==> config.mk <==
export PLATFORM = ihp-sg13g2
export DESIGN_NAME = pipeline_stall_controller
export DESIGN_NICKNAME = d
export VERILOG_FILES = /design/src/rtl/pipe_ctrl_pkg.sv /design/src/rtl/sat_counter.sv /design/src/rtl/pipeline_stall_controller.sv
export SDC_FILE = /design/constraint.sdc
export NUM_CORES = 1
export LEC_CHECK = 0
export BUFFER_PORTS_ARGS = -buffer_cell sg13g2_buf_2
export CAP_MARGIN = 40
export CORE_UTILIZATION = 45
export CTS_BUF_LIST = sg13g2_buf_16
export DETAILED_ROUTE_END_ITERATION = 10
export GPL_TIMING_DRIVEN = 0
export PLACE_DENSITY = 0.76
export SETUP_SLACK_MARGIN = 0.3
export SYNTH_ARGS = -nofsm -noshare
export SYNTH_HDL_FRONTEND = slang
export SYNTH_SLANG_ARGS = --single-unit
==> constraint.sdc <==
create_clock -name clk_i -period 2.34 [get_ports clk_i]
set_input_delay 0.468 -clock clk_i [delete_from_list [all_inputs] [get_ports clk_i]]
set_output_delay 0.468 -clock clk_i [all_outputs]
set_load 0.01 [all_outputs]
==> src/rtl/pipe_ctrl_pkg.sv <==
// Shared definitions for the pipeline stall controller.
//   state_t         : 2-bit FSM state, encodings IDLE=0, RUN=1, MEM_WAIT=2, ERROR=3
//   DEF_MEM_TIMEOUT : default limit on consecutive MEM_WAIT cycles before ERROR
//   DEF_CNT_W       : default width of each performance counter
package pipe_ctrl_pkg;

  typedef enum logic [1:0] {
    IDLE     = 2'd0,
    RUN      = 2'd1,
    MEM_WAIT = 2'd2,
    ERROR    = 2'd3
  } state_t;

  localparam int DEF_MEM_TIMEOUT = 64;
  localparam int DEF_CNT_W       = 16;

endpackage

==> src/rtl/sat_counter.sv <==
// Saturating up-counter used for the stall/flush performance counters.
//   i_clk   : clock
//   i_rst_n : asynchronous active-low clear
//   i_inc   : count one event on this edge
//   o_count : current count; holds at all-ones instead of wrapping
module sat_counter #(
  parameter int W = 16
) (
  input  logic         i_clk,
  input  logic         i_rst_n,
  input  logic         i_inc,
  output logic [W-1:0] o_count
);

  logic [W-1:0] r_count;
  logic         w_full;

  assign w_full = (r_count == {W{1'b1}});

  always_ff @(posedge i_clk or negedge i_rst_n) begin
    if (!i_rst_n) begin
      r_count <= '0;
    end else if (i_inc && !w_full) begin
      r_count <= r_count + 1'b1;
    end
  end

  assign o_count = r_count;

endmodule

==> src/rtl/pipeline_stall_controller.sv <==
// Central pipeline sequencer for the 5-stage core. Merges the load-use
// hazard, the taken-branch signal from ID and the data-memory handshake in
// MEM into one prioritized set of stage enables / flush / bubble controls,
// gates start-up, detects memory timeouts and counts stall/flush events.
//
// Ports:
//   clk_i, rst_i         : clock, asynchronous active-low reset
//   start_i              : level; leaves IDLE on the first edge it is high
//   hazard_i             : load-use hazard for the instruction in ID
//   branch_taken_i       : branch/jump in ID resolved taken
//   EXMEM_MemRead_i/Write: load/store currently in MEM
//   dmem_ack_i           : data memory completes the access this cycle
//   PC_write_o, IFID_write_o : PC and IF/ID enables
//   IFID_flush_o         : clear IF/ID on next edge
//   IDEX_bubble_o        : insert NOP into ID/EX on next edge
//   freeze_o             : hold ID/EX, EX/MEM, MEM/WB
//   dmem_req_o           : data-memory request
//   error_o              : sticky memory-timeout error
//   state_o              : current FSM state (debug visibility)
//   loaduse_cnt_o, flush_cnt_o, memstall_cnt_o : saturating event counters
//
// Memory handshake: dmem_req_o is the valid side and dmem_ack_i the ready
// side. An access completes on the edge where both are high; while req is
// high without ack the request stays asserted and the pipeline is frozen.
// An ack in the same cycle as the request completes with no stall at all.
module pipeline_stall_controller
  import pipe_ctrl_pkg::*;
#(
  parameter int MEM_TIMEOUT = DEF_MEM_TIMEOUT,  // must be >= 2
  parameter int CNT_W       = DEF_CNT_W
) (
  input  logic             clk_i,
  input  logic             rst_i,
  input  logic             start_i,
  input  logic             hazard_i,
  input  logic             branch_taken_i,
  input  logic             EXMEM_MemRead_i,
  input  logic             EXMEM_MemWrite_i,
  input  logic             dmem_ack_i,
  output logic             PC_write_o,
  output logic             IFID_write_o,
  output logic             IFID_flush_o,
  output logic             IDEX_bubble_o,
  output logic             freeze_o,
  output logic             dmem_req_o,
  output logic             error_o,
  output logic [1:0]       state_o,
  output logic [CNT_W-1:0] loaduse_cnt_o,
  output logic [CNT_W-1:0] flush_cnt_o,
  output logic [CNT_W-1:0] memstall_cnt_o
);

  localparam int                WAIT_W    = $clog2(MEM_TIMEOUT + 1);
  localparam logic [WAIT_W-1:0] WAIT_LAST = WAIT_W'(MEM_TIMEOUT - 1);

  state_t            r_state;
  state_t            w_next_state;
  logic [WAIT_W-1:0] r_wait_cnt;
  logic [WAIT_W-1:0] w_wait_cnt_next;
  logic              w_mem_busy;
  logic              w_lu_inc;
  logic              w_fl_inc;
  logic              w_ms_inc;

  // In MEM_WAIT the EX/MEM register is frozen, so the outstanding access is
  // implied by the state rather than re-read from the EXMEM inputs.
  assign w_mem_busy = (r_state == MEM_WAIT) | EXMEM_MemRead_i | EXMEM_MemWrite_i;

  always_ff @(posedge clk_i or negedge rst_i) begin
    if (!rst_i) begin
      r_state    <= IDLE;
      r_wait_cnt <= '0;
    end else begin
      r_state    <= w_next_state;
      r_wait_cnt <= w_wait_cnt_next;
    end
  end

  always_comb begin
    w_next_state    = r_state;
    w_wait_cnt_next = r_wait_cnt;
    w_lu_inc        = 1'b0;
    w_fl_inc        = 1'b0;
    w_ms_inc        = 1'b0;
    PC_write_o      = 1'b0;
    IFID_write_o    = 1'b0;
    IFID_flush_o    = 1'b0;
    IDEX_bubble_o   = 1'b0;
    freeze_o        = 1'b1;
    dmem_req_o      = 1'b0;
    error_o         = 1'b0;

    case (r_state)
      IDLE: begin
        if (start_i) w_next_state = RUN;
      end

      RUN, MEM_WAIT: begin
        dmem_req_o = w_mem_busy;
        if (w_mem_busy && !dmem_ack_i) begin
          // Memory stall outranks everything: hold the whole pipe.
          w_ms_inc = 1'b1;
          if (r_state == RUN) begin
            w_next_state    = MEM_WAIT;
            w_wait_cnt_next = '0;
          end else if (r_wait_cnt == WAIT_LAST) begin
            w_next_state = ERROR;
          end else begin
            w_wait_cnt_next = r_wait_cnt + 1'b1;
          end
        end else begin
          // Memory is done (or idle): the back end advances this edge and
          // the front-end hazard/branch rules decide PC and IF/ID.
          freeze_o     = 1'b0;
          w_next_state = RUN;
          if (hazard_i) begin
            // A taken branch alongside a load-use stall is dropped here;
            // it is still in ID next cycle and resolves again.
            IDEX_bubble_o = 1'b1;
            w_lu_inc      = 1'b1;
          end else begin
            PC_write_o   = 1'b1;
            IFID_write_o = 1'b1;
            if (branch_taken_i) begin
              IFID_flush_o = 1'b1;
              w_fl_inc     = 1'b1;
            end
          end
        end
      end

      ERROR: begin
        error_o = 1'b1;
      end

      default: ;
    endcase
  end

  assign state_o = r_state;

  sat_counter #(.W(CNT_W)) u_loaduse_cnt (
    .i_clk   (clk_i),
    .i_rst_n (rst_i),
    .i_inc   (w_lu_inc),
    .o_count (loaduse_cnt_o)
  );

  sat_counter #(.W(CNT_W)) u_flush_cnt (
    .i_clk   (clk_i),
    .i_rst_n (rst_i),
    .i_inc   (w_fl_inc),
    .o_count (flush_cnt_o)
  );

  sat_counter #(.W(CNT_W)) u_memstall_cnt (
    .i_clk   (clk_i),
    .i_rst_n (rst_i),
    .i_inc   (w_ms_inc),
    .o_count (memstall_cnt_o)
  );

endmodule
---- After elaboration in Yosys (flattened, before gate mapping) ----
Index checks and enable logic that the tools add are counted.
word-level totals
  output and inout port bits .............. 57
  input port bits ......................... 8
  logic and storage cells ................. 56
  flip-flop bits (word level) ............. 57
operators by class
  bitwise gates (word level) .............. 2
  muxes and demuxes ....................... 22
  $add $sub $neg .......................... 4
  reductions and logical operators ........ 13
  equal/unequal tests ..................... 10
operators by type and width
  kind                   count
  $add 16x1->16 const B  3
  $eq 16x16->1 const B   3
  $mux 1                 15
  $mux 7                 2
  $mux 2                 4
  $add 7x1->7 const B    1
  $eq 7x6->1 const B     1
  $reduce_and 3->1       2
  $eq 2x2->1 const B     2
  $logic_and 1x1->1      4
  $logic_not 1->1        4
  $ne 2x2->1 const B     2
  $ne 4x4->1 const B     1
  $pmux 2 s2             1
  $eq 2x1->1 const B     1
  $logic_not 2->1        1
  $or 1x1->1             2
  $reduce_bool 2->1      1
  $reduce_or 2->1        1

---- Longest topological paths before layout ----
Gate-level depths: netlist (run 1).
  depth after elaboration ................. 7
  depth in mapped cells ................... 7

---- By module ----
Synthesis (run 1) repeated with hierarchy kept, for this count alone.
unflattened totals
  cell total of the unflattened synthesis .. 278
  area total of the unflattened synthesis .. 5038.6 sq um
by module, submodules not included
  module                     times used  sequential area each (sq um)  area an instance (sq um)  cells an instance
  sat_counter                3           783.8                         1335.4                    70
  pipeline_stall_controller  1           440.9                         1032.4                    68

---- Worst setup path after synthesis (run 1) ----
Ideal clock, no wire load.
  path kind ............................... in2out
  from .................................... in dmem_ack_i
  to ...................................... out PC_write_o
  path slack .............................. 0.812 ns
  arrival time ............................ 1.060 ns
  buffers on the path ..................... 2
  stages .................................. 5
  required time ........................... 1.872 ns
  path through ............................ buf_1 nand2_1 and2_1 nor2_1 buf_1
between the ends
  longest elaborated chain between the ends .. 4
RTL lines
  item                  RTL line                          RTL
  from (decl)           pipeline_stall_controller.sv:39   input logic dmem_ack_i,
  $logic_not 1->1       pipeline_stall_controller.sv:100  if (w_mem_busy && !dmem_ack_i) begin
  $logic_and 1x1->1     pipeline_stall_controller.sv:100
  $mux 1 (2 in series)  --
  to (decl)             pipeline_stall_controller.sv:40   output logic PC_write_o,
Every way passes these cells.

---- Worst setup path in the final report (run 1) ----
  from .................................... reg r_state[0] (netlist: state_o[0])
  to ...................................... out IFID_flush_o
between the ends
  longest elaborated chain between the ends .. 6
RTL lines
  item                      RTL line                                                          RTL
  from (decl)               pipeline_stall_controller.sv:56                                   state_t r_state;
  from (signal assigned)    pipeline_stall_controller.sv:74                                   r_state <= w_next_state;
  $eq 2x2->1                pipeline_stall_controller.sv:67, pipeline_stall_controller.sv:93
  $or 1x1->1 (2 in series)  pipeline_stall_controller.sv:67                                   assign w_mem_busy = (r_state == MEM_WAIT) | EXMEM_MemRead_i | EXMEM_MemWrite_i;
  $logic_and 1x1->1         pipeline_stall_controller.sv:100
  $mux 1                    pipeline_stall_controller.sv:100
  $mux 1 (*)                pipeline_stall_controller.sv:93                                   case (r_state)
  to (decl)                 pipeline_stall_controller.sv:42                                   output logic IFID_flush_o,
Mark *: on every way between the ends. The rest lies on a longest branch, timed or not.

==> flow_summary.yaml, run 1 <==
place:
  numPlacedInstances: 363
  io_buffers: 64
  place_hpwl_um: 7380
  gp_congestion: 0.518
  place_area_mm2: 0.00586
yosys:
  netlist_area_mm2: 0.00517
  avgSynthCellArea_um2: 18.2
  ys_ff_latch: 57
  yosysWarnings: 1
  seq_area_frac_synth: 0.540
  syn_inst: 284
  yosysUniqueCellTypes: 31
  syn_nets: 292
floorplanning:
  pin_count: 65
  die_area_mm2: 0.0202
  dieWidth_um: 142
  fp.dieH_um: 142
  initial_core_util: 0.476
  num_rows: 27
  tap_cells: 0
  core-area_mm2: 0.0109
status:
  status: "finished with violations"
  violations: "max-fanout violations"
timing:
  fin_crit_sh: 0.811
  fin_skew_ps: 2.18
  drv_fanout: 1
  slew_viol_final: 0
  worst_pin_slew_ps: 371
  fmax_mhz: 527
  fin_crit_ps: 1900
  maxSlewHeadroom: 0.852
  setup_viol: 0
  finalHoldViolCount: 0
  rsz0062_at_grt: "false"
  fin_tns_setup_ps: 0
drt:
  drc: 0
  viasPerCell: 5.96
  detail_route.wl_per_cell_um: 24.8
  totalWireLength_um: 9590
  drtIter0Drc: 103
  drtPass1Iterations: 4
  detail-route-antenna-nets: 0
  via_count: 2305
setup_path:
  endpoint_kind: "output port"
  r2r_start: "state_o[0]"
  rr_worst_depth: 8
  crit_required_ps: 1870
  ff2ff_setup_slack_ps: 810
  start_kind: "flip-flop"
  crit_path_start: "state_o[0]"
  crit_fanout: 8
  path_class: "reg -> out"
  crit_arrival_ps: 1430
grt:
  gr-total-overflow: 0
  antenna_found_initial: 0
  grt_pass1_vias: 2440
  grt_first_pass_wirelength_um: 15200
  grt_max_degree: 17
  grt_usage: 0.0673
final_layout:
  syn2layout_area_growth_pct: 29.1
  layout.cells.non_filler: 387
  drive_gt1_frac: 0.264
  diodes: 0
  final_cell_area_mm2: 0.00668
  num-nets-final: 390
cts:
  root_buffer: "buf_16"
  clock_latency_ps: 200
  cts.path.max_buffers: 2
  clk_pin_slew_worst_paths_ps: 20
  cts_tree: "built"
  cts_made_buffers: 17
  cts.sinks: 57
  cts_max_level: 4
power:
  p_leak_nw: 312
  ir_drop_v: 0.00613
  power_density_mw_per_mm2: 550
hold_path:
  hp-class: "reg -> reg"
  min-delay-start: "r_wait_cnt[6]"
  min_path_cells: 1
job:
  drv_cap: 0
[cell type report]
cell class                      count  area (µm²)
Inverter                           13        70.8
Timing Repair Buffer               79         697
Sequential cell                    57        2790
Fill cell                         553        4190
Multi-Input combinational cell    207        2220
Clock inverter                      7        38.1
Buffer                              7        87.1
Clock buffer                       17         771
[cell families after synthesis]
logic type                after synthesis  synth area share
buffers and inverters                  20            0.0305
AOI/OAI and AO/OA                      43            0.0855
and+or+nand+nor                       129             0.241
xor gates and xnor gates               28            0.0785
muxes                                   7            0.0245
DFF                                    57             0.540
[per-stage QoR]
stage | util | worst slack (ps) | power [mW] | hold WS (ps)
floorplan | - | 812 | 2.00 | 255
global placement | 0.529 | 613 | 2.22 | 271
detailed placement | 0.539 | 368 | 2.26 | 284
CTS | 0.614 | 306 | 3.69 | 290
global route | 0.614 | 305 | 3.82 | 304
finish | 0.614 | 443 | 3.67 | 284
[power by group]
group          switching, mW  internal (mW)
sequential             0.125           1.56
clock                  0.369           1.05
combinational          0.309          0.261
total                  0.803           2.87
[path summary, 6_finish.rpt]
kind | endpoint
min in group asynchronous | u_flush_cnt.o_count[14]
max reg2reg | u_memstall_cnt.o_count[14]
max | IFID_flush_o
min | r_wait_cnt[6]
min reg2reg | r_wait_cnt[6]
max in group asynchronous | u_flush_cnt.o_count[13]
[cells in the mapped netlist]
cell / number / area, µm²
nor2b_2: 3 / 38.1
and2_1: 11 / 99.8
and4_1: 6 / 87.1
nand4_1: 12 / 131
nor2_1: 15 / 109
buf_8: 2 / 47.2
a21oi_2: 4 / 58.1
inv_1: 13 / 70.8
a221oi_1: 2 / 29.0
nand2b_1: 5 / 45.4
nor4_1: 3 / 32.7
nand3_1: 26 / 236
nand3b_1: 1 / 12.7
nand2_1: 24 / 174
and3_1: 7 / 88.9
a22oi_1: 5 / 54.2
xnor2_1: 24 / 348
o21ai_1: 13 / 118
or2_1: 1 / 9.07
dfrbpq_1: 57 / 2790
xor2_1: 4 / 58.1
or2_2: 2 / 21.8
a21oi_1: 16 / 145
mux2_1: 7 / 127
a21o_1: 3 / 38.1
buf_1: 3 / 21.8
buf_2: 2 / 18.1
nor3_1: 5 / 45.4
nor2b_1: 4 / 36.3
and4_2: 1 / 16.3
nor4_2: 3 / 65.3
[worst max-delay path: stages (launching register included)]
cell and delay [ps]:
dfrbpq_1 180, buf_2 120, nor2b_2 140, buf_8 90, buf_2 130, o21ai_1 110, a21oi_1 130, buf_2 110
buf_2 120, buf_2 100
[layout by cell type (no fill, tap or decap), drive strengths merged]
master and instances:
buf 103, dfrbpq 57, nand3 26, nand2 24
xnor2 24, inv 20, a21oi 20, nor2 15
o21ai 13, nand4 12, and2 11, and3 7
mux2 7, and4 7, nor2b 7, nor4 6
nand2b 5, nor3 5, a22oi 5, xor2 4
a21o 3, or2 3, a221oi 2, nand3b 1
[metal layers]
layer | track usage | routed length (µm) | vias to the layer above
Metal1 | - | - | 1248
Metal2 | 0.176 | 5420 | 1016
Metal3 | 0.101 | 3920 | 41
Metal4 | 0.00138 | 250 | 0
Metal5 | 0 | 0 | -
[sequential cells by signal, summed over array words and instances (netlist names)]
signal and flops:
u_flush_cnt.o_count 16, r_wait_cnt 7, u_memstall_cnt.o_count 16, u_loaduse_cnt.o_count 16, state_o 2
[timing repair]
action,in CTS,in global routing
resized for setup,1,3
pin swaps,0,0
endpoints found under the setup margin,1,1
hold buffers,0,0
setup buffers,0,0
Note: power is estimated with default switching activity, not from simulation.
==> run 2, diff against run 1 <==
- ABC_AREA: not set -> 1
- PLACE_DENSITY: 0.76 -> 0.77
- clock period: 2.34 -> 1.6 ns (I/O delays scaled with it)
==> run 2 against run 1 <==
Against the previous run: the run ends with max-fanout violations, negative setup slack unresolved; flip-flop and latch count unchanged; global-route usage rose by 3.0 points; die area is 8.3% higher; wire length is 76% higher; via count increased by 72%; largest power group unchanged; sequential share of layout area down 13 points; cell count up 85%; setup slack worse by 730 ps.
==> flow_summary.yaml, run 2 <==
floorplanning:
  num_rows: 29
  dieWidth_um: 148
  initial_core_util: 0.467
  fp.dieH_um: 148
  die_area_mm2: 0.0219
  core-area_mm2: 0.0123
  tap_cells: 0
  pin_count: 65
place:
  gp_congestion: 0.520
  io_buffers: 64
  place_area_mm2: 0.00664
  dp_slack_ps: -505
  place_hpwl_um: 8110
grt:
  grt_usage: 0.0972
  grt_max_degree: 17
  grt_pass1_vias: 3672
  grt_first_pass_wirelength_um: 24200
  antenna_found_initial: 0
  gr-total-overflow: 0
yosys:
  avgSynthCellArea_um2: 14.6
  netlist_area_mm2: 0.00575
  yosysWarnings: 1
  ys_ff_latch: 57
  synth.area.top_cells: "dfrbpq_1 49%, nand2_1 13%, nand3_1 8.2%"
  syn_inst: 393
  synth_top_area_share: 0.486
  synth_top_flop_cell: "dfrbpq_1"
  synth.most_common_cell: "nand2_1"
  yosysUniqueCellTypes: 23
  seq_area_frac_synth: 0.486
  yosysTopAreaCell: "dfrbpq_1"
  syn_nets: 401
  yosys-top-cells-count: "100 x nand2_1, 57 x dfrbpq_1, 52 x nand3_1"
power:
  switching_power_mw: 1.62
  ir_drop_v: 0.0112
  cellInternalPower_mw: 4.78
  clkPwrFrac: 0.338
  p_leak_nw: 263
  power_density_mw_per_mm2: 646
  power_frac_comb: 0.300
  switching_share: 0.254
  power_frac_seq: 0.363
drt:
  viasPerCell: 5.54
  via_count: 3958
  detail-route-antenna-nets: 0
  drc: 0
  totalWireLength_um: 16900
  detail_route.wl_per_cell_um: 23.6
  drtPass1Iterations: 5
  drtIter0Drc: 312
cts:
  cts.sinks: 57
  clk_pin_slew_worst_paths_ps: 20
  post_cts_hold_buffer_count: 0
  clock_latency_ps: 210
  cts_tree: "built"
  root_buffer: "buf_16"
  cts.path.max_buffers: 2
  cts_max_level: 4
  cts_made_buffers: 17
final_layout:
  final_cell_area_mm2: 0.00991
  seqCellArea_mm2: 0.00282
  syn2layout_area_growth_pct: 72.4
  num-nets-final: 710
  drive_gt1_frac: 0.392
  multi_input_comb_area_mm2: 0.00284
  mostFrequentLayoutCells: "174 x buf_1, 90 x buf_2, 77 x nand2_2, 52 x nand3_1, 50 x inv_1"
  diodes: 0
  layout_commonest_cell: "buf_1"
  fill_cells: 427
setup_path:
  crit_arrival_ps: 1980
  crit_required_ps: 1690
  start_kind: "flip-flop"
  endpoint_kind: "flip-flop"
  crit_fanout: 3
  path_class: "reg -> reg"
status:
  violations: "max-fanout violations, negative setup slack"
  status: "finished with violations"
timing:
  fin_skew_ps: 13.1
  drv_fanout: 1
  worst_slack_ps: -288
  whs_ps: 286
  fin_crit_sh: 1.18
  maxSlewHeadroom: 0.897
  fin_tns_setup_ps: -2960
  worst_pin_slew_ps: 259
  slew_viol_final: 0
  setup_viol: 44
  fin_crit_ps: 1890
  finalHoldViolCount: 0
  rsz0062_at_grt: "true"
  fmax_mhz: 530
job:
  drv_cap: 0
hold_path:
  hp-class: "reg -> reg"
[run 2: per-layer routing]
layer / track usage / vias up / wire length [µm] / part of all wire
Metal1: - / 1939 / - / -
Metal5: 0 / - / 2 / 0.00012
Metal4: 0.00442 / 2 / 1520 / 0.090
Metal3: 0.122 / 223 / 5670 / 0.34
Metal2: 0.283 / 1794 / 9710 / 0.57
[run 2: cells by family after synthesis]
family,Yosys count,share of synthesized area
AND/OR/NAND/NOR,222,0.328
AO/OA/AOI/OAI,30,0.0489
XOR/XNOR,23,0.0581
flip-flops,57,0.486
buffers and inverters,61,0.0793
[run 2: power by group through the flow]
stage	sequential [mW]	combinational, mW	clock [mW]
after floorplan	2.37	0.512	0
after global placement	2.36	0.800	0
after detailed placement	2.37	0.844	0
after CTS	2.31	1.40	2.16
after global routing	2.34	2.05	2.25
final	2.32	1.92	2.16
[run 2: path summary, 6_finish.rpt]
check / from / end / slack [ps] / depth (start not counted)
worst min register to register: r_wait_cnt[5] / r_wait_cnt[5] / 290 / 2
worst max-delay path: u_flush_cnt.o_count[0] / u_flush_cnt.o_count[6] / -290 / 18
worst max register to register: u_flush_cnt.o_count[0] / u_flush_cnt.o_count[6] / -290 / 18
min in group asynchronous: rst_i / u_flush_cnt.o_count[3] / 510 / 2
worst min-delay path: r_wait_cnt[5] / r_wait_cnt[5] / 290 / 2
max in group asynchronous: rst_i / u_flush_cnt.o_count[6] / 500 / 4
[run 2: what timing repair did]
action / 4_1_cts / 5_1_grt
pin swaps: 42 / 50
setup buffers: 168 / 38
endpoints found under the setup margin: 61 / 63
gates cloned: 0 / 0
gates resized for setup: 93 / 81
[run 2: area by class of cell]
class	instances	area share
Timing Repair Buffer	290	0.287
Multi-Input combinational cell	275	0.286
Sequential cell	57	0.285
Clock buffer	17	0.0778
Inverter	46	0.0288
Buffer	15	0.0277
Clock inverter	15	0.00824
[run 2: critical path, cell delays in order, from the launching register on]
cell and delay [ps]:
dfrbpq_2 190, nand2_2 70, nor3_2 140, buf_1 110, buf_1 80, buf_1 90, buf_1 80, buf_1 60
buf_1 70, buf_1 80, buf_1 70, buf_1 60, buf_1 80, buf_1 90, buf_2 100, nand3_1 130
xnor2_1 120, nand3_1 100, nand2_1 50
[run 2: per-stage QoR]
step           utilization  std cells  power (mW)
6_report             0.805        715        6.40
5_1_grt              0.805        715        6.64
4_1_cts              0.752        677        5.87
3_5_place_dp         0.539        477        3.21
3_3_place_gp         0.527        457        3.16
2_1_floorplan            -        393        2.88
